[config.mk]
export PLATFORM = ihp-sg13g2
export DESIGN_NAME = du_exec_controller_flat
export DESIGN_NICKNAME = d
export VERILOG_FILES = /design/src/rtl/du_ctrl_pkg.sv /design/src/rtl/du_exec_controller_if.sv /design/src/rtl/du_dump_sequencer.sv /design/src/rtl/du_exec_controller.sv /design/src/flat_wrapper.sv
export SDC_FILE = /design/constraint.sdc
export NUM_CORES = 1
export LEC_CHECK = 0
export ABC_AREA = 0
export BUFFER_PORTS_ARGS = -buffer_cell sg13g2_buf_2
export CAP_MARGIN = 20
export CORE_MARGIN = 35
export CORE_UTILIZATION = 56
export DETAILED_ROUTE_END_ITERATION = 16
export PLACE_DENSITY_LB_ADDON = 0.12
export SLEW_MARGIN = 20
export SYNTH_ARGS = -nofsm -noshare
export SYNTH_HDL_FRONTEND = slang
export SYNTH_SLANG_ARGS = --single-unit
[constraint.sdc]
create_clock -name i_clock -period 2.5 [get_ports i_clock]
set_clock_uncertainty 0.05 [all_clocks]
set_input_delay 0.25 -clock i_clock [delete_from_list [all_inputs] [get_ports i_clock]]
set_output_delay 0.25 -clock i_clock [all_outputs]
set_load 0.01 [all_outputs]
[src/rtl/du_ctrl_pkg.sv]
// rtl/du_ctrl_pkg.sv - shared state encodings and dump index constants for du_exec_controller
package du_ctrl_pkg;

    typedef enum logic [2:0] {
        ST_IDLE      = 3'd0,
        ST_RUN       = 3'd1,
        ST_STEP_WAIT = 3'd2,
        ST_STEP_EXEC = 3'd3,
        ST_DUMP      = 3'd4,
        ST_DONE      = 3'd5
    } exec_state_e;

    typedef enum logic [1:0] {
        SEQ_IDLE = 2'd0,
        SEQ_ADDR = 2'd1,
        SEQ_SEND = 2'd2
    } seq_state_e;

    localparam int DEF_N_REGS      = 32;
    localparam int DEF_N_MEM_WORDS = 32;

    // Dump word order: PC, cycle count, register file, then data memory.
    localparam int IDX_PC         = 0;
    localparam int IDX_CYCLES     = 1;
    localparam int IDX_REG_BASE   = 2;
    localparam int IDX_MEM_BASE   = IDX_REG_BASE + DEF_N_REGS;
    localparam int DUMP_LEN_NOMEM = IDX_MEM_BASE;
    localparam int DUMP_LEN_MEM   = IDX_MEM_BASE + DEF_N_MEM_WORDS;

endpackage

[src/rtl/du_exec_controller_if.sv]
// rtl/du_exec_controller_if.sv - debug-read and transmit-word bus between controller, pipeline and serializer
interface du_exec_controller_if #(
    parameter int NB_DATA     = 32,
    parameter int NB_REG_ADDR = 5,
    parameter int NB_MEM_ADDR = 5
);
    logic [NB_REG_ADDR-1:0] o_reg_addr;
    logic [NB_DATA-1:0]     i_reg_data;
    logic [NB_MEM_ADDR-1:0] o_mem_addr;
    logic [NB_DATA-1:0]     i_mem_data;
    logic [NB_DATA-1:0]     o_tx_data;
    logic                   o_tx_valid;
    logic                   i_tx_ready;

    modport master (
        output o_reg_addr, o_mem_addr, o_tx_data, o_tx_valid,
        input  i_reg_data, i_mem_data, i_tx_ready
    );

    modport slave (
        input  o_reg_addr, o_mem_addr, o_tx_data, o_tx_valid,
        output i_reg_data, i_mem_data, i_tx_ready
    );
endinterface

[src/rtl/du_dump_sequencer.sv]
// rtl/du_dump_sequencer.sv - word-by-word state dump with ADDR/SEND phasing; DU_DUMP_MEM_EN appends data memory
module du_dump_sequencer
    import du_ctrl_pkg::*;
#(
    parameter int NB_DATA     = 32,
    parameter int NB_REG_ADDR = 5,
    parameter int N_REGS      = 32,
    parameter int NB_MEM_ADDR = 5,
    parameter int N_MEM_WORDS = 32
) (
    input  logic               i_clock,
    input  logic               i_reset,
    input  logic               i_start,
    input  logic [NB_DATA-1:0] i_pc,
    input  logic [NB_DATA-1:0] i_cycles,
    output logic               o_finish,
    du_exec_controller_if.master bus
);

`ifdef DU_DUMP_MEM_EN
    localparam bit MEM_EN = 1'b1;
`else
    localparam bit MEM_EN = 1'b0;
`endif
    localparam int MEM_BASE = IDX_REG_BASE + N_REGS;
    localparam int LEN      = MEM_BASE + (MEM_EN ? N_MEM_WORDS : 0);
    localparam int NB_IDX   = $clog2(LEN + 1);

    localparam logic [NB_IDX-1:0] I_PC   = NB_IDX'(IDX_PC);
    localparam logic [NB_IDX-1:0] I_CYC  = NB_IDX'(IDX_CYCLES);
    localparam logic [NB_IDX-1:0] I_REG  = NB_IDX'(IDX_REG_BASE);
    localparam logic [NB_IDX-1:0] I_MEM  = NB_IDX'(MEM_BASE);
    localparam logic [NB_IDX-1:0] I_LAST = NB_IDX'(LEN - 1);

    seq_state_e             seq_q, seq_d;
    logic [NB_IDX-1:0]      idx_q, idx_d, idx_nx;
    logic [NB_REG_ADDR-1:0] reg_addr_q, reg_addr_d;
    logic [NB_MEM_ADDR-1:0] mem_addr_q, mem_addr_d;
    logic [NB_DATA-1:0]     tx_data_q, tx_data_d, src;
    logic                   tx_valid_q, tx_valid_d;

`ifndef DU_DUMP_MEM_EN
    logic unused_mem_data;
    assign unused_mem_data = ^bus.i_mem_data;
`endif

    // Sequencer registers; reset aborts any word in flight
    always_ff @(posedge i_clock or negedge i_reset) begin
        if (!i_reset) begin
            seq_q      <= SEQ_IDLE;
            idx_q      <= '0;
            reg_addr_q <= '0;
            mem_addr_q <= '0;
            tx_data_q  <= '0;
            tx_valid_q <= 1'b0;
        end else begin
            seq_q      <= seq_d;
            idx_q      <= idx_d;
            reg_addr_q <= reg_addr_d;
            mem_addr_q <= mem_addr_d;
            tx_data_q  <= tx_data_d;
            tx_valid_q <= tx_valid_d;
        end
    end

    // Phase sequencing: addresses are set on entry to ADDR so the read data settles before SEND captures it
    always_comb begin
        seq_d      = seq_q;
        idx_d      = idx_q;
        reg_addr_d = reg_addr_q;
        mem_addr_d = mem_addr_q;
        tx_data_d  = tx_data_q;
        tx_valid_d = tx_valid_q;
        o_finish   = 1'b0;
        idx_nx     = idx_q + 1'b1;

        src = bus.i_reg_data;
        if (idx_q == I_PC) begin
            src = i_pc;
        end else if (idx_q == I_CYC) begin
            src = i_cycles;
`ifdef DU_DUMP_MEM_EN
        end else if (idx_q >= I_MEM) begin
            src = bus.i_mem_data;
`endif
        end

        case (seq_q)
            SEQ_IDLE: begin
                if (i_start) begin
                    seq_d = SEQ_ADDR;
                    idx_d = '0;
                end
            end
            SEQ_ADDR: begin
                seq_d      = SEQ_SEND;
                tx_data_d  = src;
                tx_valid_d = 1'b1;
            end
            SEQ_SEND: begin
                if (tx_valid_q && bus.i_tx_ready) begin
                    tx_valid_d = 1'b0;
                    if (idx_q == I_LAST) begin
                        o_finish   = 1'b1;
                        seq_d      = SEQ_IDLE;
                        idx_d      = '0;
                        reg_addr_d = '0;
                        mem_addr_d = '0;
                    end else begin
                        seq_d = SEQ_ADDR;
                        idx_d = idx_nx;
                        if (idx_nx >= I_REG && idx_nx < I_MEM) begin
                            reg_addr_d = NB_REG_ADDR'(idx_nx - I_REG);
`ifdef DU_DUMP_MEM_EN
                        end else if (idx_nx >= I_MEM) begin
                            mem_addr_d = NB_MEM_ADDR'(idx_nx - I_MEM);
`endif
                        end
                    end
                end
            end
            default: seq_d = SEQ_IDLE;
        endcase
    end

    assign bus.o_reg_addr = reg_addr_q;
    assign bus.o_mem_addr = mem_addr_q;
    assign bus.o_tx_data  = tx_data_q;
    assign bus.o_tx_valid = tx_valid_q;

endmodule

[src/rtl/du_exec_controller.sv]
// rtl/du_exec_controller.sv - debug-unit execution sequencer for the MIPS pipeline; DU_DUMP_MEM_EN enables memory dump
module du_exec_controller
    import du_ctrl_pkg::*;
#(
    parameter int NB_DATA     = 32,
    parameter int NB_REG_ADDR = 5,
    parameter int N_REGS      = 32,
    parameter int NB_MEM_ADDR = 5,
    parameter int N_MEM_WORDS = 32
) (
    input  logic               i_clock,
    input  logic               i_reset,
    input  logic               i_mode_valid,
    input  logic               i_mode,
    input  logic               i_step,
    input  logic               i_halt,
    input  logic [NB_DATA-1:0] i_pc,
    output logic               o_cpu_enable,
    output logic [NB_DATA-1:0] o_cycles,
    output logic [2:0]         o_state,
    output logic               o_done,
    du_exec_controller_if.master dbg
);

    exec_state_e        state_q, state_d;
    logic               cpu_enable_q, cpu_enable_d;
    logic [NB_DATA-1:0] cycles_q, cycles_d;
    logic               halt_q, halt_d;
    logic               done_q, done_d;
    logic               dump_start, dump_finish;

    // Control registers
    always_ff @(posedge i_clock or negedge i_reset) begin
        if (!i_reset) begin
            state_q      <= ST_IDLE;
            cpu_enable_q <= 1'b0;
            cycles_q     <= '0;
            halt_q       <= 1'b0;
            done_q       <= 1'b0;
        end else begin
            state_q      <= state_d;
            cpu_enable_q <= cpu_enable_d;
            cycles_q     <= cycles_d;
            halt_q       <= halt_d;
            done_q       <= done_d;
        end
    end

    // Next state, saturating cycle count and halt latch; halt only counts while the pipeline is enabled
    always_comb begin
        state_d    = state_q;
        cycles_d   = cycles_q;
        halt_d     = halt_q;
        dump_start = 1'b0;

        if (cpu_enable_q && (cycles_q != '1)) begin
            cycles_d = cycles_q + 1'b1;
        end

        case (state_q)
            ST_IDLE, ST_DONE: begin
                if (i_mode_valid) begin
                    cycles_d = '0;
                    halt_d   = 1'b0;
                    state_d  = i_mode ? ST_STEP_WAIT : ST_RUN;
                end
            end
            ST_RUN: begin
                if (cpu_enable_q && i_halt) begin
                    halt_d     = 1'b1;
                    state_d    = ST_DUMP;
                    dump_start = 1'b1;
                end
            end
            ST_STEP_WAIT: begin
                if (i_step) begin
                    state_d = ST_STEP_EXEC;
                end
            end
            ST_STEP_EXEC: begin
                if (cpu_enable_q && i_halt) begin
                    halt_d = 1'b1;
                end
                state_d    = ST_DUMP;
                dump_start = 1'b1;
            end
            ST_DUMP: begin
                if (dump_finish) begin
                    state_d = halt_q ? ST_DONE : ST_STEP_WAIT;
                end
            end
            default: state_d = ST_IDLE;
        endcase

        cpu_enable_d = (state_d == ST_RUN) || (state_d == ST_STEP_EXEC);
        done_d       = (state_d == ST_DONE);
    end

    du_dump_sequencer #(
        .NB_DATA     (NB_DATA),
        .NB_REG_ADDR (NB_REG_ADDR),
        .N_REGS      (N_REGS),
        .NB_MEM_ADDR (NB_MEM_ADDR),
        .N_MEM_WORDS (N_MEM_WORDS)
    ) u_dump (
        .i_clock  (i_clock),
        .i_reset  (i_reset),
        .i_start  (dump_start),
        .i_pc     (i_pc),
        .i_cycles (cycles_q),
        .o_finish (dump_finish),
        .bus      (dbg)
    );

    assign o_cpu_enable = cpu_enable_q;
    assign o_cycles     = cycles_q;
    assign o_state      = state_q;
    assign o_done       = done_q;

endmodule

[src/flat_wrapper.sv]
// flat-port wrapper written by rule: the top's interface ports become plain ports
module du_exec_controller_flat import du_ctrl_pkg::*;
#(
    parameter int NB_DATA     = 32,
    parameter int NB_REG_ADDR = 5,
    parameter int N_REGS      = 32,
    parameter int NB_MEM_ADDR = 5,
    parameter int N_MEM_WORDS = 32
)
  (i_clock, i_reset, i_mode_valid, i_mode, i_step, i_halt, i_pc, o_cpu_enable, o_cycles, o_state, o_done, dbg_o_reg_addr, dbg_o_mem_addr, dbg_o_tx_data, dbg_o_tx_valid, dbg_i_reg_data, dbg_i_mem_data, dbg_i_tx_ready);
  du_exec_controller_if #(.NB_DATA(NB_DATA), .NB_REG_ADDR(NB_REG_ADDR), .NB_MEM_ADDR(NB_MEM_ADDR)) dbg_i ();
  input  logic i_clock;
  input  logic i_reset;
  input  logic i_mode_valid;
  input  logic i_mode;
  input  logic i_step;
  input  logic i_halt;
  input  logic [NB_DATA-1:0] i_pc;
  output logic o_cpu_enable;
  output logic [NB_DATA-1:0] o_cycles;
  output logic [2:0] o_state;
  output logic o_done;
  output wire logic [$bits(dbg_i.o_reg_addr)-1:0] dbg_o_reg_addr;
  output wire logic [$bits(dbg_i.o_mem_addr)-1:0] dbg_o_mem_addr;
  output wire logic [$bits(dbg_i.o_tx_data)-1:0] dbg_o_tx_data;
  output wire logic [$bits(dbg_i.o_tx_valid)-1:0] dbg_o_tx_valid;
  input wire logic [$bits(dbg_i.i_reg_data)-1:0] dbg_i_reg_data;
  input wire logic [$bits(dbg_i.i_mem_data)-1:0] dbg_i_mem_data;
  input wire logic [$bits(dbg_i.i_tx_ready)-1:0] dbg_i_tx_ready;
  assign dbg_o_reg_addr = dbg_i.o_reg_addr;
  assign dbg_o_mem_addr = dbg_i.o_mem_addr;
  assign dbg_o_tx_data = dbg_i.o_tx_data;
  assign dbg_o_tx_valid = dbg_i.o_tx_valid;
  assign dbg_i.i_reg_data = dbg_i_reg_data;
  assign dbg_i.i_mem_data = dbg_i_mem_data;
  assign dbg_i.i_tx_ready = dbg_i_tx_ready;
  du_exec_controller #(.NB_DATA(NB_DATA), .NB_REG_ADDR(NB_REG_ADDR), .N_REGS(N_REGS), .NB_MEM_ADDR(NB_MEM_ADDR), .N_MEM_WORDS(N_MEM_WORDS)) u_core (.i_clock(i_clock), .i_reset(i_reset), .i_mode_valid(i_mode_valid), .i_mode(i_mode), .i_step(i_step), .i_halt(i_halt), .i_pc(i_pc), .o_cpu_enable(o_cpu_enable), .o_cycles(o_cycles), .o_state(o_state), .o_done(o_done), .dbg(dbg_i));
endmodule
==> metrics.cfg, run 1 <==
[die]
io_pins=183
start_util_pct=58.9
die_h_um=193
die_width_um=193
core-area_sq_mm=0.0143
well_tap_count=0
fp.dieArea_sq_mm=0.0372
rows=31

[setup_path]
crit_start=u_core.o_cycles[9]
cp-endpoint=u_core.o_cycles[20]
path_max_fanout=7
reg2reg_depth=8
rr_startpoint=u_core.o_cycles[9]
start_kind=flop
critPathArrivalTime_ps=1920
required_ps=2660
r2r-end=u_core.o_cycles[20]
r2r_slack_ps=740
endpoint_kind=flop
path_class=flop to flop

[clock_network]
htreeDepth=4
cts_tree=built
cts_sinks=84
post_cts_resized=0
cts_made_buffers=17
clock_path_buffers=2
postCtsSetupRepairBufs=0
clock_latency_ps=330
cts_root_buf=buf_4
clkSlewWorstSetupHoldPaths_ps=30
postCtsHoldBufs=0

[drt]
route.metal3.wl_um=8850
via_per_inst=5.74
drt-initial-drc-count=205
metal2_length_um=10700
antenna_left=0
wl_metal4_um=497
totalWireLength_um=20000
dr.pass1.iters=4
vias=4263
drc=0
wire_per_inst_um=27.0

[synth]
synth_comb_area_leader=simple AND/OR/NAND/NOR gates
synth_simple_gate_area_share_pct=24.6
synth_mux_area_share_pct=0.215
syn_avg_cell_area_sq_um=15.2
syn_area_sq_mm=0.00845
netlist_instances=557
yosysWarningCount=1
synth_seq_cells=84
synth_ff_type=dfrbpq_1
synth-seq-area-share_pct=48.7
synth.distinct_cells=30
synth-xor-area-share_pct=4.64
synth_compound_area_share_pct=15.7

[grt]
overflow=0
grt_first_pass_wirelength_um=29800
antenna_found_initial=0
grt_max_degree=17
grt_pass1_vias=4284
track_usage_pct=7.12

[sta]
rsz0062_at_grt=false
relSlewSlack_pct=88.1
setup_violations=0
drv_fanout=1
tns_ps=0
max_freq_mhz=567
period_needed_ps=1760
slew_viol_final=0
tightest_slew_ps=297
hold_viol=0
finalCritPeriodShare_pct=70.5
setup_slack_ps=736

[power]
power_frac_seq_pct=54.5
p_leak_nw=321
comb_power_share_pct=25.7
vdd_drop_max_v=0.00759
power_switching_mw=1.12
intPower_mw=3.15
p_per_area_mw_per_mm2=419
switching_share_pct=26.2
p_clk_share_pct=19.8

[final_layout]
utilization_pct=71.1
antennaDiodeCount=0
areaGrowthSynthToFinish_pct=20.7
nNetsFinal=836
drive_gt1_share_pct=22.7
final_cells=743

[place]
dp_cells=714
post-place-ws_ps=747
place.gp.congestion=0.553
dp_hpwl_um=16800
portBuffers=145

[run_status]
failed_checks=fanout limit
status=finished with violations

[hold_path]
hold_depth=3
holdCritPathClass=primary input to flop

[run]
max-cap-violations=0

[area by class of cell]
cell class	count	area, sq um
tie cells	5	36.3
fillers	700	4140
flip-flops and latches	84	4120
repair buffers	198	1710
multi-input cells	414	3820
clock buffers	17	392
inverters	13	70.8
clock inverters	12	65.3
[layer usage]
metal / share of wire, % / track usage [%] / vias to the layer above
Metal2: 53 / 17.7 / 1896
Metal4: 2.5 / 0 / 2
Metal5: 0.16 / 0 / -
Metal1: - / - / 2284
Metal3: 44 / 11.4 / 81
[worst min path at each step]
stage,from,to
floorplan,u_core.halt_q,u_core.halt_q
global placement,u_core.u_dump.bus.o_tx_data[6],u_core.u_dump.bus.o_tx_data[6]
detailed placement,u_core.u_dump.bus.o_tx_data[28],u_core.u_dump.bus.o_tx_data[28]
CTS,i_halt,u_core.halt_q
global route,i_halt,u_core.halt_q
finish,i_halt,u_core.halt_q
[cell usage in the layout (no fill, tap or decap), types with 2 or more instances in the layout]
cell	Yosys	routed
a22oi_1	2	2
nor3_1	6	6
nand3_1	14	14
o21ai_1	92	92
nor4_1	3	3
and4_1	5	5
and3_1	6	6
or2_1	4	4
a21oi_1	46	46
nand2b_1	9	9
xor2_1	18	18
inv_1	13	25
and2_1	12	12
nor4_2	2	2
dfrbpq_1	84	84
nand4_1	11	11
nor2b_1	40	40
buf_8	6	16
buf_1	32	50
a21o_1	4	4
nand2_1	89	89
tielo	1	5
nor2_1	38	38
buf_2	6	148
xnor2_1	9	9
[critical path: stages (launching register included)]
cell and delay (ps):
dfrbpq_1 260, nand3_1 260, nor4_2 260, nand2_1 230, buf_1 190, buf_1 140, nand4_1 80, xor2_1 120
nor2_1 50
[stage by stage]
stage | hold slack (ps) | cell area [sq um] | power (mW)
2_1_floorplan | 235 | 8480 | 2.98
3_3_place_gp | 222 | 9740 | 3.42
3_5_place_dp | 225 | 9740 | 3.46
4_1_cts | 37.3 | 10200 | 4.31
5_1_grt | 36.9 | 10200 | 4.52
6_report | 60.8 | 10200 | 4.27
[registers in the layout, indices dropped and copies added (netlist names), 2 cells and up]
name / flops
u_core.u_dump.idx_q: 6
u_core.o_state: 3
u_core.o_cycles: 32
u_core.u_dump.bus.o_reg_addr: 5
u_core.u_dump.bus.o_tx_data: 32
u_core.u_dump.seq_q: 2
[cell families after synthesis]
logic type                Yosys count
xor gates and xnor gates           27
DFF                                84
other                               1
and+or+nand+nor                   242
AOI/OAI and AO/OA                 144
muxes                               1
buffers and inverters              58
[Yosys cell counts, types with 5 or more instances]
library cell  number  share of area (%)
nor2_1            38                3.3
and4_1             5               0.86
o21ai_1           92                9.9
buf_2              6               0.64
nand2b_1           9               0.97
and2_1            12                1.3
a21oi_1           46                4.9
nor2b_1           40                4.3
buf_8              6                1.7
dfrbpq_1          84                 49
nand3_1           14                1.5
nand4_1           11                1.4
and3_1             6               0.90
inv_1             13               0.84
xor2_1            18                3.1
buf_1             32                2.7
xnor2_1            9                1.5
nor3_1             6               0.64
nand2_1           89                7.6
[power groups by stage]
| stage | clock [mW] | sequential, mW | combinational [mW] |
|---|---|---|---|
| 5_1_grt | 0.924 | 2.35 | 1.24 |
| 3_3_place_gp | 0 | 2.34 | 1.08 |
| 2_1_floorplan | 0 | 2.38 | 0.598 |
| 3_5_place_dp | 0 | 2.35 | 1.11 |
| 4_1_cts | 0.867 | 2.33 | 1.12 |
| 6_report | 0.846 | 2.33 | 1.10 |
(Power assumes the default switching activity.)
==> inputs of run 2 (changes only) <==
- ABC_AREA: 0 -> 1
- CORE_UTILIZATION: 56 -> 51
- clock period: 2.5 -> 1.84 ns (I/O delays scaled with it)
==> run 2 against run 1 <==
The run still ends with fanout limit unresolved. Clock-buffer cell count did not move. Sequential power rose by 45%. Synthesized cell count up 2.3%. Sequential cell count unchanged. Cell count is 6.6% higher. Worst hold slack got worse by 49 ps. Fmax rose by 7.5%. Sequential share of layout area is 0.28 points lower. Critical path depth rose by 3. Non-clock buffer count increased by 21. Largest power group unchanged.
==> metrics.cfg, run 2 <==
[run_status]
status=finished with violations  ; unchanged
failed_checks=fanout limit  ; unchanged

[grt]
overflow=0  ; unchanged
grt_pass1_vias=4437  ; was 4,284
track_usage_pct=7.41  ; was 7.12%
grt_max_degree=17  ; unchanged
grt_first_pass_wirelength_um=32000  ; was 29,800 um
antenna_found_initial=0  ; unchanged

[place]
place.gp.congestion=0.559  ; was 0.553
post-place-ws_ps=168  ; was 747 ps
dp_hpwl_um=18700  ; was 16,800 um
portBuffers=145  ; unchanged

[clock_network]
cts_sinks=84  ; unchanged
htreeDepth=4  ; unchanged
clkSlewWorstSetupHoldPaths_ps=40  ; was 30 ps
cts_root_buf=buf_4  ; unchanged
clock_path_buffers=2  ; unchanged
clock_latency_ps=330  ; about the same
cts_made_buffers=17  ; unchanged
cts_tree=built  ; unchanged

[final_layout]
final_cell_mix=150 x buf_2, 106 x nand2_1, 84 x dfrbpq_1  ; was 148 x buf_2, 92 x o21ai_1, 89 x nand2_1
areaGrowthSynthToFinish_pct=27.3  ; was 20.7%
antennaDiodeCount=0  ; unchanged
layout_commonest_cell=buf_2  ; unchanged
nNetsFinal=885  ; was 836
drive_gt1_share_pct=22.6  ; was 22.7%

[setup_path]
path_class=flop to flop  ; unchanged
path_max_fanout=7  ; unchanged
start_kind=flop  ; unchanged
crit_start=u_core.o_cycles[4]  ; was u_core.o_cycles[9]
critPathArrivalTime_ps=1800  ; was 1920 ps
endpoint_kind=flop  ; unchanged
required_ps=2000  ; was 2660 ps
rr_startpoint=u_core.o_cycles[4]  ; was u_core.o_cycles[9]

[die]
fp.dieArea_sq_mm=0.0383  ; was 0.0372 sq mm
die_h_um=196  ; was 193 um
start_util_pct=53.2  ; was 58.9%
well_tap_count=0  ; unchanged
die_width_um=196  ; was 193 um
io_pins=183  ; unchanged
rows=32  ; was 31
core-area_sq_mm=0.0152  ; was 0.0143 sq mm

[drt]
antenna_left=0  ; unchanged
dr.pass1.iters=4  ; unchanged
drt-initial-drc-count=257  ; was 205
wire_per_inst_um=28.2  ; was 27.0 um
vias=4608  ; was 4,263
route.metal3.wl_um=9800  ; was 8850 um
metal2_length_um=12000  ; was 10,700 um
totalWireLength_um=22300  ; was 20,000 um
via_per_inst=5.82  ; was 5.74
wl_metal4_um=552  ; was 497 um
drc=0  ; unchanged

[power]
finalPower_mw=6.61  ; was 4.27 mW
p_leak_nw=357  ; was 321 nW
p_per_area_mw_per_mm2=644  ; was 419 mW/mm^2
vdd_drop_max_v=0.0122  ; was 0.00759 V

[sta]
max_freq_mhz=610  ; was 567 MHz
relSlewSlack_pct=82.9  ; was 88.1%
setup_slack_ps=200  ; was 736 ps
tightest_slew_ps=429  ; was 297 ps
setup_violations=0  ; unchanged
period_needed_ps=1640  ; was 1760 ps
finalCritPeriodShare_pct=89.1  ; was 70.5%
hold_viol=0  ; unchanged
slew_viol_final=0  ; unchanged
drv_fanout=1  ; unchanged
tns_ps=0  ; unchanged
rsz0062_at_grt=false  ; unchanged

[synth]
synth_ff_type=dfrbpq_1  ; unchanged
yosysWarningCount=1  ; unchanged
syn_area_sq_mm=0.00807  ; was 0.00845 sq mm
ys_top_cells_by_area=dfrbpq_1 51%, nand2_1 9.5%, o21ai_1 7.3%, a21oi_1 5.1%, inv_1 4.8%  ; was dfrbpq_1 49%, o21ai_1 9.9%, nand2_1 7.6%, a21oi_1 4.9%, nor2b_1 4.3%
synth.top_cells.by_count=106 x nand2_1, 84 x dfrbpq_1, 71 x inv_1, 65 x o21ai_1, 52 x nor2_1  ; was 92 x o21ai_1, 89 x nand2_1, 84 x dfrbpq_1, 46 x a21oi_1, 40 x nor2b_1
synth.distinct_cells=25  ; was 30
synth_seq_cells=84  ; unchanged
netlist_instances=570  ; was 557
synth_top_area_cell=dfrbpq_1  ; unchanged
syn_avg_cell_area_sq_um=14.2  ; was 15.2 sq um
yosysMostFrequentCell=nand2_1  ; was o21ai_1
synthDominantCellAreaShare_pct=51.0  ; was 48.7%
synth-seq-area-share_pct=51.0  ; was 48.7%

[hold_path]
worstHoldStart=i_pc[1]  ; was i_halt
holdCritPathClass=primary input to flop  ; unchanged

[run]
max-cap-violations=0  ; unchanged

## run 2: cell count changes in the layout (fill, tap and decap cells not counted), sizes merged, moves of 18 or more
cell and delta:
inv +60, nor2b -35, o21ai -27, nor3 +23, nand2 +19, xor2 -18
## run 2: logic make-up after synthesis
kind of cell / synth area share [%]
AOI/OAI and AO/OA: 15.2
xor gates and xnor gates: 1.26
other: 0.0900
buffers and inverters: 7.76
and+or+nand+nor: 24.6
DFF: 51.0
## run 2: final timing paths
kind | end | slack [ps] | cells after the start
worst min register to register | u_core.u_dump.seq_q[0] | 230 | 1
worst max register to register | u_core.o_cycles[24] | 200 | 11
min in group asynchronous | u_core.u_dump.idx_q[5] | 160 | 2
worst max-delay path | u_core.o_cycles[24] | 200 | 11
worst min-delay path | u_core.u_dump.bus.o_tx_data[1] | 10 | 3
max in group asynchronous | u_core.u_dump.bus.o_tx_data[14] | 1160 | 3
## run 2: power by group
group	switching (mW)	internal (mW)
Sequential	0.186	3.20
Clock	0.498	0.675
Combinational	1.28	0.774
## run 2: stage by stage
stage	instance area (sq um)	hold slack (ps)	std cells	utilization (%)
6_report	10300	11.6	792	67.8
3_5_place_dp	9660	218	753	63.7
5_1_grt	10300	1.16	792	67.8
3_3_place_gp	9660	206	753	63.7
4_1_cts	10200	1.73	787	67.3
2_1_floorplan	8100	197	574	-
## run 2: worst max-delay path, stage by stage, from the launching register on
cell and delay (ps):
dfrbpq_1 210, nand3_1 160, nor3_2 110, nand4_1 200, nor3_2 170, nand3_1 90
buf_2 140, nor2_2 100, and2_1 140, nand2_2 60, nand2_1 40, nor2_1 50
## run 2: routing by layer
metal	GRT usage, %	vias up	part of all wire (%)
Metal2	18.6	2114	54
Metal3	11.8	138	44
Metal5	0	-	0
Metal4	0	0	2.5
Metal1	-	2356	-
## run 2: what timing repair did
| action | in CTS | in global routing |
|---|---|---|
| setup buffers | 0 | 1 |
| hold buffers | 5 | 4 |
| endpoints found under the setup margin | 0 | 6 |
| endpoints found under the hold margin | 5 | 4 |
| gates resized for setup | 0 | 1 |
## run 2: layout make-up
cell class                 count  area [sq um]
tie                            5          36.3
inverter                      73           401
clock inverter                12          65.3
fill                         798          4880
sequential                    84          4120
timing repair buffer         219          1940
clock buffer                  17           392
multi-input combinational    382          3320
==> inputs of run 3 (changes only) <==
- CTS_CLUSTER_DIAMETER: default -> 80
- REMOVE_ABC_BUFFERS: default -> 1
==> run 3 against run 2 <==
The run still ends with fanout limit unresolved. Die area stayed put. Non-clock buffer count is 5 higher. Routed wire length is 4.0% lower. Utilization is 0.80 points higher. Critical path depth is 2 lower. Register-to-register slack hardly changed. Cell area is 1.2% higher. Total power is 0.69% higher. Clock power hardly changed. Sequential power hardly changed. Largest cell class unchanged.
==> metrics.cfg, run 3 (synthesis gave the netlist of run 2 again) <==
[setup_path]
r2r_slack_ps=190  ; was 200 ps
endpoint_kind=flop  ; unchanged
crit_chain=nand2_1, nor3_2, nand4_1, nor3_2, nand3_1, buf_4, nor3_2, nand3_1, a21oi_1  ; was nand3_1, nor3_2, nand4_1, nor3_2, nand3_1, buf_2, nor2_2, and2_1, nand2_2, nand2_1, nor2_1
rr_startpoint=u_core.o_cycles[0]  ; was u_core.o_cycles[4]
r2r-end=u_core.o_cycles[30]  ; was u_core.o_cycles[24]
path_max_fanout=7  ; unchanged
critPathArrivalTime_ps=1810  ; was 1800 ps
crit_start=u_core.o_cycles[0]  ; was u_core.o_cycles[4]
cp.buffers_inverters=1  ; unchanged
reg2reg_depth=9  ; was 11
start_kind=flop  ; unchanged
crit_path_top_delay_cell=dfrbpq_1  ; unchanged
path_class=flop to flop  ; unchanged
cpPeakStageDelay_ps=220  ; was 210 ps
cp_top_family=simple AND/OR/NAND/NOR gates  ; unchanged
required_ps=2000  ; about the same
crit_top_cell=nor3_2
cp.depth=9  ; was 11
cp-endpoint=u_core.o_cycles[30]  ; was u_core.o_cycles[24]

[drt]
drt-initial-drc-count=254  ; was 257
dr.pass1.iters=4  ; unchanged
vias=4558  ; was 4,608
wire_per_inst_um=26.9  ; was 28.2 um
totalWireLength_um=21400  ; was 22,300 um
antenna_left=0  ; unchanged
drc=0  ; unchanged
via_per_inst=5.72  ; was 5.82

[die]
core-area_sq_mm=0.0152  ; unchanged
start_util_pct=53.2  ; unchanged
rows=32  ; unchanged
die_width_um=196  ; unchanged
die_h_um=196  ; unchanged
well_tap_count=0  ; unchanged
fp.dieArea_sq_mm=0.0383  ; unchanged
io_pins=183  ; unchanged

[power]
p_per_area_mw_per_mm2=640  ; was 644 mW/mm^2
p_leak_nw=360  ; was 357 nW
intPower_mw=4.69  ; was 4.65 mW
power_frac_seq_pct=50.9  ; was 51.3%
power_switching_mw=1.97  ; was 1.96 mW
comb_power_share_pct=31.5  ; was 31.0%
p_clk_share_pct=17.6  ; was 17.7%
switching_share_pct=29.6  ; about the same
vdd_drop_max_v=0.0149  ; was 0.0122 V

[final_layout]
seq_area_sq_mm=0.00412  ; unchanged
drive_gt1_share_pct=22.7  ; was 22.6%
multi_input_area_sq_mm=0.00332  ; about the same
final_cell_mix=148 x buf_2, 105 x nand2_1, 84 x dfrbpq_1  ; was 150 x buf_2, 106 x nand2_1, 84 x dfrbpq_1
layout_commonest_cell=buf_2  ; unchanged
nNetsFinal=890  ; was 885
final_cells=797  ; was 792
areaGrowthSynthToFinish_pct=28.8  ; was 27.3%
nFillCells=782  ; was 798
final_area_sq_mm=0.0104  ; was 0.0103 sq mm
antennaDiodeCount=0  ; unchanged

[clock_network]
cts_root_buf=buf_4  ; unchanged
cts_made_buffers=17  ; unchanged
cts_sinks=84  ; unchanged
clock_path_buffers=2  ; unchanged
clkSlewWorstSetupHoldPaths_ps=40  ; about the same
clock_latency_ps=340  ; was 330 ps
cts_tree=built  ; unchanged
htreeDepth=4  ; unchanged

[sta]
whs_ps=16.6  ; was 11.6 ps
setup_slack_ps=188  ; was 200 ps
tightest_slew_ps=505  ; was 429 ps
setup_violations=0  ; unchanged
relSlewSlack_pct=79.9  ; was 82.9%
slew_viol_final=0  ; unchanged
max_freq_mhz=605  ; was 610 MHz
hold_viol=0  ; unchanged
rsz0062_at_grt=false  ; unchanged
finalCritPeriodShare_pct=89.8  ; was 89.1%
drv_fanout=1  ; unchanged
period_needed_ps=1650  ; was 1640 ps

[place]
place.gp.congestion=0.569  ; was 0.559
place_area_sq_mm=0.00964  ; was 0.00966 sq mm
portBuffers=145  ; unchanged
post-place-ws_ps=152  ; was 168 ps
dp_hpwl_um=17500  ; was 18,700 um
dp_cells=749  ; was 753

[grt]
track_usage_pct=7.18  ; was 7.41%
grt_first_pass_wirelength_um=31200  ; was 32,000 um
antenna_found_initial=0  ; unchanged
grt_max_degree=17  ; unchanged
overflow=0  ; unchanged
grt_pass1_vias=4478  ; was 4,437

[run_status]
status=finished with violations  ; unchanged
failed_checks=fanout limit  ; unchanged

[run]
max-cap-violations=0  ; unchanged

[hold_path]
worstHoldStart=i_pc[31]  ; was i_pc[1]
holdCritPathClass=primary input to flop  ; unchanged

==> run 3: routing by layer <==
layer / up-vias / wire length (um) / GRT usage [%]
Metal3: 80 / 10000 / 12.2
Metal1: 2366 / - / -
Metal2: 2112 / 11000 / 16.9
Metal4: 0 / 430 / 0
Metal5: - / 0 / 0
==> run 3: repair_timing <==
item | CTS | global route
setup buffers | 0 | 3
endpoints found under the hold margin | 12 | 4
endpoints found under the setup margin | 0 | 7
resized for setup | 0 | 3
hold buffers | 12 | 4
==> run 3: cell type report <==
type                    instances  share of cell area, %
repair buffers                224                   19.8
clock inverters                12                  0.628
tie cells                       5                  0.349
multi-input cells             382                   32.0
flip-flops and latches         84                   39.6
clock buffers                  17                   3.77
inverters                      73                   3.86
==> run 3: how the worst min path moves through the flow <==
| stage | slack (ps) | endpoint | cells past startpoint |
|---|---|---|---|
| 3_3_place_gp | 200 | u_core.u_dump.seq_q[0] | 1 |
| 5_1_grt | 4 | u_core.u_dump.bus.o_tx_data[3] | 3 |
| 4_1_cts | 0.6 | u_core.u_dump.bus.o_tx_data[31] | 3 |
| 6_report | 20 | u_core.u_dump.bus.o_tx_data[31] | 3 |
| 2_1_floorplan | 200 | u_core.u_dump.seq_q[0] | 1 |
| 3_5_place_dp | 210 | u_core.u_dump.seq_q[0] | 1 |
==> run 3: power groups by stage <==
stage	logic, mW	registers [mW]	clock network, mW
global route	2.37	3.43	1.25
global placement	2.04	3.40	0
detailed placement	2.10	3.41	0
finish	2.10	3.39	1.17
floorplan	1.03	3.48	0
CTS	2.12	3.39	1.19
==> run 3: tightest hold or removal path, stage by stage <==
cell and delay (ps):
buf_2 60, a21oi_1 70, a22oi_1 50
==> run 3: metrics by stage <==
stage          total power, mW  utilization [%]  setup TNS, ps
2_1_floorplan             4.51                -          -2020
3_3_place_gp              5.44             63.6              0
3_5_place_dp              5.51             63.6              0
4_1_cts                   6.70             67.9              0
5_1_grt                   7.05             68.6              0
6_report                  6.66             68.6              0
